`config.mk`:
```
export PLATFORM = ihp-sg13g2
export DESIGN_NAME = uart_rx
export DESIGN_NICKNAME = d
export VERILOG_FILES = /design/src/rtl/uart_pkg.sv /design/src/rtl/sync_2ff.sv /design/src/rtl/uart_rx.sv
export SDC_FILE = /design/constraint.sdc
export NUM_CORES = 1
export LEC_CHECK = 0
export ABC_CLOCK_PERIOD_IN_PS = 1200
export BUFFER_PORTS_ARGS = -buffer_cell sg13g2_buf_2
export CAP_MARGIN = 20
export CORE_MARGIN = 20
export CORE_UTILIZATION = 57
export CTS_BUF_LIST = sg13g2_buf_8 sg13g2_buf_16
export DETAILED_ROUTE_END_ITERATION = 10
export GPL_TIMING_DRIVEN = 0
export PLACE_DENSITY_LB_ADDON = 0.25
export SYNTH_ARGS = -nofsm -noshare
export SYNTH_HDL_FRONTEND = slang
export SYNTH_SLANG_ARGS = --single-unit
```
`constraint.sdc`:
```
create_clock -name clk -period 1.2 [get_ports clk]
set_input_delay 0.12 -clock clk [delete_from_list [all_inputs] [get_ports clk]]
set_output_delay 0.12 -clock clk [all_outputs]
set_load 0.05 [all_outputs]
```
`src/rtl/uart_pkg.sv`:
```
// ---------------------------------------------------------------------------
// uart_pkg
// Shared definitions for the UART blocks (uart_rx now, uart_tx later).
//   state_t       : receive/transmit FSM state encoding
//   OVERSAMPLE    : sample ticks per bit period
//   START_MID     : sample count at the middle of the start bit
//   DEF_DBIT      : default data bits per frame
//   DEF_SB_TICK   : default stop-bit length in sample ticks
//   cnt_width()   : bits needed for a counter that must reach max_val
// ---------------------------------------------------------------------------
package uart_pkg;

   typedef enum logic [1:0] {
      IDLE  = 2'd0,
      START = 2'd1,
      DATA  = 2'd2,
      STOP  = 2'd3
   } state_t;

   localparam int OVERSAMPLE  = 16;
   localparam int START_MID   = 7;
   localparam int DEF_DBIT    = 8;
   localparam int DEF_SB_TICK = 16;

   // Width of a counter that has to hold values 0..max_val (at least 1 bit).
   function automatic int cnt_width(input int max_val);
      int w;
      w = $clog2(max_val + 1);
      return (w < 1) ? 1 : w;
   endfunction

endpackage

```
`src/rtl/sync_2ff.sv`:
```
// ---------------------------------------------------------------------------
// sync_2ff
// Two-flop synchronizer for a single asynchronous input.
//   clk   : destination clock
//   reset : synchronous, active-high; both flops load RESET_VAL
//   d     : asynchronous input
//   q     : synchronized output, 2 clk after d
// RESET_VAL lets idle-high lines (UART rx) come out of reset without a
// spurious edge.
// ---------------------------------------------------------------------------
module sync_2ff #(
   parameter logic RESET_VAL = 1'b0
) (
   input  logic clk,
   input  logic reset,
   input  logic d,
   output logic q
);

   logic meta;

   always_ff @(posedge clk) begin
      if (reset) begin
         meta <= RESET_VAL;
         q    <= RESET_VAL;
      end else begin
         meta <= d;
         q    <= meta;
      end
   end

endmodule

```
`src/rtl/uart_rx.sv`:
```
// ---------------------------------------------------------------------------
// uart_rx
// UART receiver with 16x oversampling. Deserializes the idle-high rx line
// (LSB first) using the s_tick sample strobe from the baud generator.
//   clk          : system clock
//   reset        : synchronous, active-high
//   rx           : asynchronous serial input, idle high
//   s_tick       : oversampling strobe, one clk wide, 16 per bit
//   rx_done_tick : one-cycle pulse when a frame completes
//   dout         : last received word, held until the next frame completes
//   frame_err    : 1 when the last frame's stop bit was sampled low
//   state        : current FSM state (debug visibility)
//
// Interface semantics: there is no valid/ready handshake. rx_done_tick is a
// strobe; dout/frame_err change only in the cycle it is high and the consumer
// must capture them then. There is no backpressure.
// ---------------------------------------------------------------------------
module uart_rx
   import uart_pkg::*;
#(
   parameter int DBIT    = DEF_DBIT,
   parameter int SB_TICK = DEF_SB_TICK
) (
   input  logic            clk,
   input  logic            reset,
   input  logic            rx,
   input  logic            s_tick,
   output logic            rx_done_tick,
   output logic [DBIT-1:0] dout,
   output logic            frame_err,
   output state_t          state
);

   // s must reach both OVERSAMPLE-1 (data bits) and SB_TICK-1 (stop bit).
   localparam int SW = cnt_width((SB_TICK > OVERSAMPLE) ? SB_TICK - 1 : OVERSAMPLE - 1);
   localparam int NW = cnt_width(DBIT - 1);

   logic            rx_s;
   logic [SW-1:0]   s, s_n;
   logic [NW-1:0]   n, n_n;
   logic [DBIT-1:0] b, b_n;
   logic [DBIT-1:0] dout_n;
   logic            frame_err_n;
   logic            done_n;
   state_t          state_n;

   sync_2ff #(.RESET_VAL(1'b1)) u_sync (
      .clk   (clk),
      .reset (reset),
      .d     (rx),
      .q     (rx_s)
   );

   // Next-state logic
   always_comb begin
      state_n     = state;
      s_n         = s;
      n_n         = n;
      b_n         = b;
      dout_n      = dout;
      frame_err_n = frame_err;
      done_n      = 1'b0;

      case (state)
         IDLE: begin
            // The falling edge alone starts a frame; no tick needed.
            if (!rx_s) begin
               state_n = START;
               s_n     = '0;
            end
         end

         START: begin
            if (s_tick) begin
               if (s == SW'(START_MID)) begin
                  // Still low at mid start bit: real frame; high: glitch.
                  if (!rx_s) begin
                     state_n = DATA;
                     s_n     = '0;
                     n_n     = '0;
                  end else begin
                     state_n = IDLE;
                  end
               end else begin
                  s_n = s + SW'(1);
               end
            end
         end

         DATA: begin
            if (s_tick) begin
               if (s == SW'(OVERSAMPLE - 1)) begin
                  b_n = {rx_s, b[DBIT-1:1]};
                  s_n = '0;
                  if (n == NW'(DBIT - 1)) begin
                     state_n = STOP;
                  end else begin
                     n_n = n + NW'(1);
                  end
               end else begin
                  s_n = s + SW'(1);
               end
            end
         end

         STOP: begin
            if (s_tick) begin
               if (s == SW'(SB_TICK - 1)) begin
                  // Frame is delivered even with a bad stop bit.
                  dout_n      = b;
                  frame_err_n = ~rx_s;
                  done_n      = 1'b1;
                  state_n     = IDLE;
               end else begin
                  s_n = s + SW'(1);
               end
            end
         end

         default: state_n = IDLE;
      endcase
   end

   // State and output registers; reset overrides any tick in the same cycle.
   always_ff @(posedge clk) begin
      if (reset) begin
         state        <= IDLE;
         s            <= '0;
         n            <= '0;
         b            <= '0;
         dout         <= '0;
         frame_err    <= 1'b0;
         rx_done_tick <= 1'b0;
      end else begin
         state        <= state_n;
         s            <= s_n;
         n            <= n_n;
         b            <= b_n;
         dout         <= dout_n;
         frame_err    <= frame_err_n;
         rx_done_tick <= done_n;
      end
   end

endmodule
```
==> flow_summary_export.csv, run 1 <==
group,metric,value,unit
finish,fill_cells,183,
placement,port_buffers,14,
finish,post_route_cells_drive_above_1_share,18.26,%
global_route,first_global_vias,1310,
global_route,grt_start_max_net_pins,9,
setup_path,end_kind,"register",
floorplan,die_width,107.4,µm
finish,most_common_cell_after_layout_fill_and_taps_aside,"tiehi",
run,timing.max_cap.violations,0,
floorplan,boundaryPins,16,
floorplan,placeableCoreArea,4318,µm²
routing,drc_errors,0,
power,power.share.sequential,59.4,%
setup_path,data_arrival_time_of_the_worst_path,1200,ps
power,internal_power,1.885,mW
timing,timing_max_transition_violations_final,0,
global_route,grt_pass1_wl,8.035,mm
routing,dr_total_vias,1367,
setup_path,worst-r2r-setup-slack,30,ps
timing,timing.final.crit_share,97.19,%
placement,gp_routability_congestion,0.4730,
finish,antennaDiodeCount,0,
timing,final_layout_worst_hold_slack,117.6,ps
hold_path,worst_hold_startpoint,"reset",
power,share_clk_of_total_power,37.9,%
power,switching_share,14.91,%
floorplan,die_area,11530,µm²
power,power_density,664.3,nW/µm²
yosys,yosys_register_bits,29,
power,power.net_switching,0.3302,mW
setup_path,worst_r2r_startpoint,"s[1]",
power,ir_drop,4.990,mV
finish,nets,233,
timing,tightest_slew,194.9,ps
hold_path,whs_path_depth,2,
setup_path,worstRegToRegCells,5,
clocking,cts_buffer_depth,2,
setup_path,criticalPathCategory,"register to register",
outcome,outcome,"finished clean",
power,reported_leakage_power,81.96,nW
floorplan,floorplan.rows,17,
global_route,grt.overflow.total,0,
yosys,yosys_warnings,1,
yosys,netlist_area,2587,µm²
setup_path,terminus_of_the_critical_flop_to_flop_path,"n[2]",
timing,setup_viol_count_final,0,
timing,finalHoldViolations,0,
timing,max_fanout_violation_count,0,
yosys,synth.lib_cells_used.distinct,26,
hold_path,hold_path.class,"primary input to register",
routing,detail-route-antenna-nets,0,
hold_path,min_to,"state[0]",
routing,drt_iter0_drc,156,
clocking,clock_tree.root_cell,"buf_8",
yosys,avgSynthCellArea,16.17,µm²
setup_path,crit_fanout,5,
yosys,synthCells,160,
setup_path,cp-start-kind,"register",
clocking,htree_levels,3,
setup_path,required,1240,ps
finish,synthToLayoutAreaGrowth,28.89,%
placement,dpl.hpwl,3.426,mm
timing,skew,2.575,ps
floorplan,initial_utilization,59.92,%
timing,max_clock_freq,857.5,MHz
routing,final_wl,4.981,mm
clocking,insertion_delay,170,ps
floorplan,floorplan.die.height,107.4,µm
routing,vias_per_cell,5.943,
floorplan,n_tap_cell,0,
routing,drtPass1Iterations,4,
finish,layout_common_cells,"29 x tiehi, 27 x nand2_1, 27 x a21oi_1, 25 x dfrbpq_1, 18 x buf_2",
power,pwr-share-comb,2.7,%
yosys,ys_seq_area_share,54.91,%
clocking,cts_made_buffers,9,
routing,routedWlPerCell,21.66,µm
global_route,antenna_found_initial,0,
timing,finalCriticalPeriod,1166,ps
clocking,clkSlewWorstSetupHoldPaths,30,ps
global_route,track_usage,6.569,%
power,finalPower,2.215,mW
clocking,tritoncts,"built",
timing,max-slew-margin-rel,92.23,%
clocking,clkSinkCount,29,
[per-layer routing]
| layer | up-vias | global-route usage (%) | share of wire (%) | wire length, µm |
|---|---|---|---|---|
| Metal1 | 685 | - | - | - |
| Metal2 | 610 | 18.73 | 54 | 2713 |
| Metal3 | 70 | 8.553 | 37 | 1860 |
| Metal4 | 2 | 0.3901 | 7.7 | 385 |
| Metal5 | - | 0 | 0.44 | 22 |
[power groups by stage]
stage | logic (mW) | clock network [mW] | registers [mW]
floorplan | 0.0367 | 0 | 1.33
finish | 0.0601 | 0.839 | 1.32
detailed placement | 0.0557 | 0 | 1.33
CTS | 0.0560 | 0.849 | 1.31
global route | 0.0677 | 0.904 | 1.32
global placement | 0.0502 | 0 | 1.32
[through the flow]
step	utilization, %	instance area (µm²)	setup slack (ps)	std cells	TNS, ps
global placement	67.56	2918	19.77	202	0
floorplan	-	2791	90.76	188	0
detailed placement	68.91	2976	-150.6	210	-1052
CTS	74.58	3221	11.90	223	0
global route	77.23	3335	-14.38	230	-14.38
finish	77.23	3335	33.78	230	0
[final cells by class]
class	instances	area (µm²)	area share, %
sequential	29	1428	42.82
multi-input combinational	115	1058	31.72
timing repair buffer	30	277.6	8.324
clock buffer	9	212.3	6.366
tie	29	210.5	6.311
buffer	9	99.79	2.992
inverter	6	32.66	0.9793
clock inverter	3	16.33	0.4897
[how the worst max path moves through the flow]
stage	from	to	slack [ps]
after floorplan	state[1]	n[0]	90
after global placement	s[2]	b[1]	20
after detailed placement	s[0]	n[0]	-150
after CTS	state[0]	s[1]	10
after global routing	s[1]	n[2]	-10
final	s[1]	n[2]	30
[synth_stat cells (all sizes together)]
cell type | number | area share, %
nor3 | 6 | 2.4
and3 | 1 | 0.49
o21ai | 12 | 4.2
or2 | 4 | 1.4
tiehi | 1 | 0.28
nand2 | 28 | 7.9
buf | 9 | 3.2
and4 | 1 | 0.56
or3 | 3 | 1.5
mux2 | 1 | 0.70
a21oi | 27 | 9.5
xnor2 | 1 | 0.56
nand2b | 5 | 1.8
nor2 | 13 | 3.8
a221oi | 2 | 1.1
or4 | 1 | 0.56
nand4 | 2 | 0.84
nor4 | 2 | 0.84
inv | 6 | 1.3
nand3 | 2 | 0.70
a22oi | 4 | 1.7
dfrbpq | 29 | 55
[logic make-up (layout without fill, tap and decap cells)]
| group | after synthesis | after routing | synth area share (%) |
|---|---|---|---|
| flops | 29 | 29 | 54.91 |
| xor+xnor | 1 | 1 | 0.5610 |
| compound gates | 45 | 45 | 16.47 |
| mux | 1 | 1 | 0.7013 |
| other cells | 1 | 29 | 0.2805 |
| simple gates | 68 | 68 | 22.65 |
| buf+inv | 15 | 57 | 4.418 |
[state kept, by name, summed over array words and instances, names as in the netlist]
register	count
u_sync.q	1
s	4
state	2
b	8
n	3
dout	8
rx_done_tick	1
u_sync.meta	1
frame_err	1
[timing repair]
item / CTS / global route
hold buffers: 0 / 0
setup buffers: 1 / 7
setup endpoints to repair: 14 / 22
resized for setup: 4 / 12
pin swaps: 1 / 6
[worst max-delay path: stages (launching register included)]
cell	delay [ps]
dfrbpq_1	220
nand3_1	210
or4_1	240
a22oi_1	130
or2_1	150
a21oi_1	90
No activity file was read; power rests on OpenSTA's default activity.
==> run 2, diff against run 1 <==
--- a/config.mk
+++ b/config.mk
@@ -5,6 +5,7 @@
 export SDC_FILE = /design/constraint.sdc
 export NUM_CORES = 1
 export LEC_CHECK = 0
+export ABC_AREA = 1
 export ABC_CLOCK_PERIOD_IN_PS = 1200
 export BUFFER_PORTS_ARGS = -buffer_cell sg13g2_buf_2
 export CAP_MARGIN = 20
==> flow_summary_export.csv, run 2 <==
group,metric,value,unit
clocking,htree_levels,3,
placement,setup_slack_placement,-179.5,ps
routing,drtPass1Iterations,4,
setup_path,criticalPathCategory,"register to register",
floorplan,placeableCoreArea,4380,µm²
timing,finalHoldViolations,0,
finish,multiInputGateArea,981.6,µm²
timing,skew,1.716,ps
timing,timing.final.crit_share,94.23,%
timing,tightest_slew,179.9,ps
hold_path,hold_path.class,"primary input to register",
floorplan,die_width,108.5,µm
floorplan,initial_utilization,61.02,%
floorplan,n_tap_cell,0,
timing,setup_viol_count_final,0,
routing,detailroute.wirelength.metal3,1.964,mm
clocking,clkSinkCount,29,
placement,postPlaceCellArea,3055,µm²
yosys,yosys-top-cells-count,"29 x a21oi_1, 29 x dfrbpq_1, 29 x nand2_1, 27 x inv_1, 19 x o21ai_1",
power,switching_share,17.91,%
yosys,ys_dominant_reg_cell,"dfrbpq_1",
routing,drc_errors,0,
clocking,cts_buffer_depth,2,
power,pwr-share-comb,8.0,%
finish,final_cell_area,3377,µm²
yosys,yosys_register_bits,29,
finish,final_util,77.09,%
clocking,clock_tree.root_cell,"buf_8",
power,power.share.sequential,57.0,%
timing,timing_max_transition_violations_final,0,
routing,dr_total_vias,1367,
placement,place_inst,225,
yosys,yosys_warnings,1,
power,power.net_switching,0.4252,mW
yosys,synthCells,176,
run,timing.max_cap.violations,0,
global_route,grtUsagemetal3,8.542,%
global_route,track_usage,5.767,%
setup_path,worst_r2r_startpoint,"s[0]",
timing,postLayoutSetupSlackWorst,69.29,ps
yosys,synth.lib_cells_used.distinct,22,
global_route,antenna_found_initial,0,
setup_path,data_arrival_time_of_the_worst_path,1170,ps
routing,routedWlPerCell,19.48,µm
hold_path,worst_hold_startpoint,"rx",
setup_path,worst-r2r-setup-slack,70,ps
global_route,first_global_vias,1276,
routing,final_wl,4.734,mm
timing,max_fanout_violation_count,0,
setup_path,end_kind,"register",
floorplan,floorplan.die.height,108.5,µm
placement,gp_routability_congestion,0.4953,
floorplan,boundaryPins,16,
finish,fill_cells,167,
power,ir_drop,6.930,mV
clocking,insertion_delay,160,ps
routing,vias_per_cell,5.626,
yosys,synth.top_cell.area_share,53.16,%
setup_path,cp-start-kind,"register",
routing,detail-route-antenna-nets,0,
setup_path,crit_fanout,8,
outcome,outcome,"finished clean",
routing,drt-metal2-wl,2.504,mm
finish,nets,246,
finish,layout.cells.non_filler,243,
routing,drt_iter0_drc,64,
finish,antennaDiodeCount,0,
power,internal_power,1.949,mW
timing,max_clock_freq,884.4,MHz
placement,dpl.hpwl,3.344,mm
clocking,clkSlewWorstSetupHoldPaths,20,ps
global_route,grt.overflow.total,0,
power,reported_leakage_power,87.06,nW
yosys,ys_seq_area_share,53.16,%
placement,port_buffers,15,
global_route,grt_pass1_wl,7.531,mm
clocking,cts_hold_repair.buffers,0,
global_route,grt.metal4_usage,0.2023,%
finish,leading_registers_by_flop_count,"b x8, dout x8, s x4",
setup_path,startpoint,"s[0]",
finish,seqCellArea,1430,µm²
floorplan,die_area,11770,µm²
finish,post_route_cells_drive_above_1_share,19.75,%
yosys,netlist_area,2673,µm²
routing,route.metal4.wl,265,µm
global_route,global_route.usage.metal2,15.25,%
yosys,yosys.area.top_type,"dfrbpq_1",
yosys,synthTopCellsByArea,"dfrbpq_1 53%, a21oi_1 9.8%, nand2_1 7.9%",
power,power_density,703.3,nW/µm²
setup_path,required,1240,ps
clocking,cts_made_buffers,9,
timing,finalCriticalPeriod,1131,ps
timing,totalNegativeSetupSlack,0,ps
timing,max-slew-margin-rel,92.83,%
finish,layout_common_cells,"29 x inv_1, 29 x nand2_1, 29 x tiehi, 28 x a21oi_1, 24 x dfrbpq_1",
clocking,tritoncts,"built",
global_route,grt_start_max_net_pins,9,
finish,synthToLayoutAreaGrowth,26.34,%
power,share_clk_of_total_power,35.0,%
yosys,avgSynthCellArea,15.19,µm²
global_route,gr-max-usage-layer,"Metal2",
floorplan,floorplan.rows,17,
-- run 2: cell types whose count changed after synthesis, sizes merged, moves of 3 or more --
cell,before,now
o21ai,12,19
or3,3,0
nor2,13,9
nand2,28,31
or2,4,0
inv,6,29
a22oi,4,0
nor3,6,2
buf,9,6
nand3,2,13
-- run 2: path summary, 6_finish.rpt --
check                              endpoint  depth (start not counted)
worst min register to register     u_sync.q                          1
worst max register to register         b[7]                          9
worst min-delay path            u_sync.meta                          2
worst max-delay path                   b[7]                          9
-- run 2: critical path, stage by stage (launching register included) --
cell and delay [ps]:
dfrbpq_2 210, nand2_2 80, nor3_2 100, buf_2 110
nand3_1 100, buf_8 110, buf_16 70, buf_4 90
o21ai_1 100, a21oi_1 50
-- run 2: timing repair --
action	in CTS	in global routing
cloned	0	0
resized for setup	7	8
setup endpoints to repair	11	18
setup buffers	2	4
pin swaps	2	4
-- run 2: metal layers --
metal,up-vias,share of wire [%]
Metal5,-,0
Metal4,0,5.6
Metal3,48,41
Metal2,621,53
Metal1,698,-
-- run 2: area by class of cell --
type | instances | area share (%)
flip-flops and latches | 29 | 42.34
tie cells | 29 | 6.233
clock buffers | 9 | 6.287
clock inverters | 3 | 0.4836
repair buffers | 27 | 7.308
plain buffers | 6 | 3.332
multi-input cells | 111 | 29.07
inverters | 29 | 4.944
-- run 2: cell families after synthesis --
| kind of cell | Yosys count | synth area share (%) |
|---|---|---|
| other | 1 | 0.2716 |
| buffers and inverters | 35 | 10.05 |
| and+or+nand+nor | 62 | 19.69 |
| xor gates and xnor gates | 1 | 0.5431 |
| AOI/OAI and AO/OA | 48 | 16.29 |
| DFF | 29 | 53.16 |
-- run 2: power groups by stage --
stage               clock (mW)  combinational [mW]  sequential [mW]
floorplan                    0               0.120             1.37
global placement             0               0.164             1.36
detailed placement           0               0.174             1.36
CTS                      0.855               0.175             1.35
global route             0.895               0.213             1.35
finish                   0.832               0.189             1.35
-- run 2: through the flow --
step | power (mW) | hold WS [ps]
finish | 2.375 | 115.6
global route | 2.463 | 107.6
CTS | 2.383 | 109.3
detailed placement | 1.535 | 267.4
global placement | 1.525 | 254.1
floorplan | 1.493 | 216.8
==> run 3, diff against run 2 <==
--- a/config.mk
+++ b/config.mk
@@ -10,9 +10,10 @@
 export BUFFER_PORTS_ARGS = -buffer_cell sg13g2_buf_2
 export CAP_MARGIN = 20
 export CORE_MARGIN = 20
-export CORE_UTILIZATION = 57
+export CORE_UTILIZATION = 25
 export CTS_BUF_LIST = sg13g2_buf_8 sg13g2_buf_16
 export DETAILED_ROUTE_END_ITERATION = 10
+export GPL_ROUTABILITY_DRIVEN = 0
 export GPL_TIMING_DRIVEN = 0
 export PLACE_DENSITY_LB_ADDON = 0.25
 export SYNTH_ARGS = -nofsm -noshare
==> flow_summary_export.csv, run 3 (synthesized netlist as in run 2, its figures left out) <==
group,metric,value,unit
timing,finalHoldViolations,0,
floorplan,floorplan.rows,26,
placement,place_inst,225,
global_route,track_usage,3.299,%
power,power_density,709.9,nW/µm²
finish,nets,245,
floorplan,n_tap_cell,0,
clocking,clock_tree.root_cell,"buf_8",
setup_path,worst_r2r_startpoint,"s[0]",
setup_path,end_kind,"register",
hold_path,whs_path_depth,2,
outcome,outcome,"finished clean",
floorplan,floorplan.die.height,143.4,µm
routing,drt-metal2-wl,2.320,mm
global_route,grt.overflow.total,0,
timing,timing_max_transition_violations_final,0,
global_route,grt_start_max_net_pins,9,
global_route,grt_pass1_wl,7.293,mm
power,reported_leakage_power,432.7,nW
routing,drc_errors,0,
routing,vias_per_cell,5.157,
routing,route.metal4.wl,63,µm
timing,max_fanout_violation_count,0,
routing,final_wl,4.444,mm
power,finalPower,2.392,mW
power,ir_drop,6.030,mV
timing,setup_viol_count_final,0,
finish,layout.cells.non_filler,242,
global_route,antenna_found_initial,0,
clocking,clkSinkCount,29,
setup_path,crit_fanout,8,
finish,post_route_cells_drive_above_1_share,18.60,%
finish,leading_registers_by_flop_count,"b x8, dout x8, s x4",
floorplan,die_width,143.4,µm
clocking,cts_buffer_depth,2,
routing,detailroute.wirelength.metal3,2.060,mm
hold_path,min_to,"u_sync.meta",
routing,detail-route-antenna-nets,0,
setup_path,terminus_of_the_critical_flop_to_flop_path,"b[6]",
placement,dpl.hpwl,3.303,mm
setup_path,worstRegToRegCells,9,
timing,skew,3.345,ps
clocking,cts_hold_repair.buffers,0,
finish,synthToLayoutAreaGrowth,26.07,%
clocking,clkSlewWorstSetupHoldPaths,30,ps
clocking,cts_made_buffers,9,
clocking,insertion_delay,170,ps
clocking,tritoncts,"built",
setup_path,startpoint,"s[0]",
timing,rsz0062_at_grt,"no",
timing,tightest_slew,177.1,ps
finish,layout_common_cells,"29 x inv_1, 29 x nand2_1, 29 x a21oi_1, 29 x tiehi, 26 x dfrbpq_1",
routing,dr_total_vias,1248,
timing,timing.final.crit_share,94.48,%
setup_path,required,1250,ps
setup_path,worst-r2r-setup-slack,70,ps
run,timing.max_cap.violations,0,
setup_path,criticalPathCategory,"register to register",
floorplan,die_area,20560,µm²
floorplan,placeableCoreArea,10140,µm²
hold_path,hold_path.class,"primary input to register",
setup_path,data_arrival_time_of_the_worst_path,1180,ps
routing,drt_iter0_drc,66,
floorplan,initial_utilization,26.35,%
global_route,first_global_vias,1287,
floorplan,boundaryPins,16,
hold_path,worst_hold_startpoint,"rx",
finish,antennaDiodeCount,0,
clocking,htree_levels,3,
setup_path,cp-start-kind,"register",
timing,finalCriticalPeriod,1134,ps
placement,port_buffers,15,
timing,max-slew-margin-rel,92.94,%
routing,routedWlPerCell,18.36,µm
timing,max_clock_freq,882.0,MHz
routing,drtPass1Iterations,4,
==> run 3: layout make-up <==
class                           instances  area, µm²
Buffer                                  6      112.5
Clock buffer                            9      212.3
Clock inverter                          3      16.33
Fill cell                             695       6773
Inverter                               29      166.9
Multi-Input combinational cell        111      976.1
Sequential cell                        29       1426
Tie cell                               29      210.5
Timing Repair Buffer                   26      248.6
==> run 3: worst max-delay path, stage by stage (launching register included) <==
cell,delay (ps)
dfrbpq_2,210
nand2_2,80
nor3_2,100
buf_2,110
nand3_1,100
buf_8,110
buf_16,70
buf_8,80
o21ai_1,100
a21oi_1,50
==> run 3: layer usage <==
| layer | vias up | global-route usage [%] | part of all wire (%) |
|---|---|---|---|
| Metal5 | - | 0 | 0 |
| Metal4 | 0 | 0 | 1.4 |
| Metal3 | 10 | 5.513 | 46 |
| Metal2 | 546 | 7.954 | 52 |
| Metal1 | 692 | - | - |
==> run 3: repair_timing <==
| item | 4_1_cts | 5_1_grt |
|---|---|---|
| setup endpoints to repair | 15 | 17 |
| gates cloned | 0 | 0 |
| setup buffers | 2 | 3 |
| pin swaps | 2 | 4 |
| gates resized for setup | 6 | 7 |
==> run 3: where the power goes <==
part	internal, mW	total, mW	switching [mW]
Clock	0.556	0.858	0.302
Sequential	1.34	1.35	0.0184
Combinational	0.0572	0.180	0.122
==> run 3: stage by stage <==
stage	setup WS (ps)	hold WS [ps]	instance area [µm²]	util [%]	setup TNS, ps
5_1_grt	7.524	121.9	3369	33.22	0
3_5_place_dp	-203.0	257.6	3055	30.13	-1586
6_report	66.24	113.8	3369	33.22	0
3_3_place_gp	106.5	261.2	3012	29.70	0
2_1_floorplan	168.0	216.8	2876	-	0
4_1_cts	6.076	107.1	3313	32.67	0
==> run 3: worst max-delay path by stage <==
stage / endpoint / slack [ps] / cells past startpoint
after floorplan: state[1] / 170 / 7
after detailed placement: dout[2] / -200 / 8
after global routing: b[2] / 8 / 8
final: b[6] / 70 / 9
after CTS: b[6] / 6 / 9
after global placement: b[6] / 110 / 7
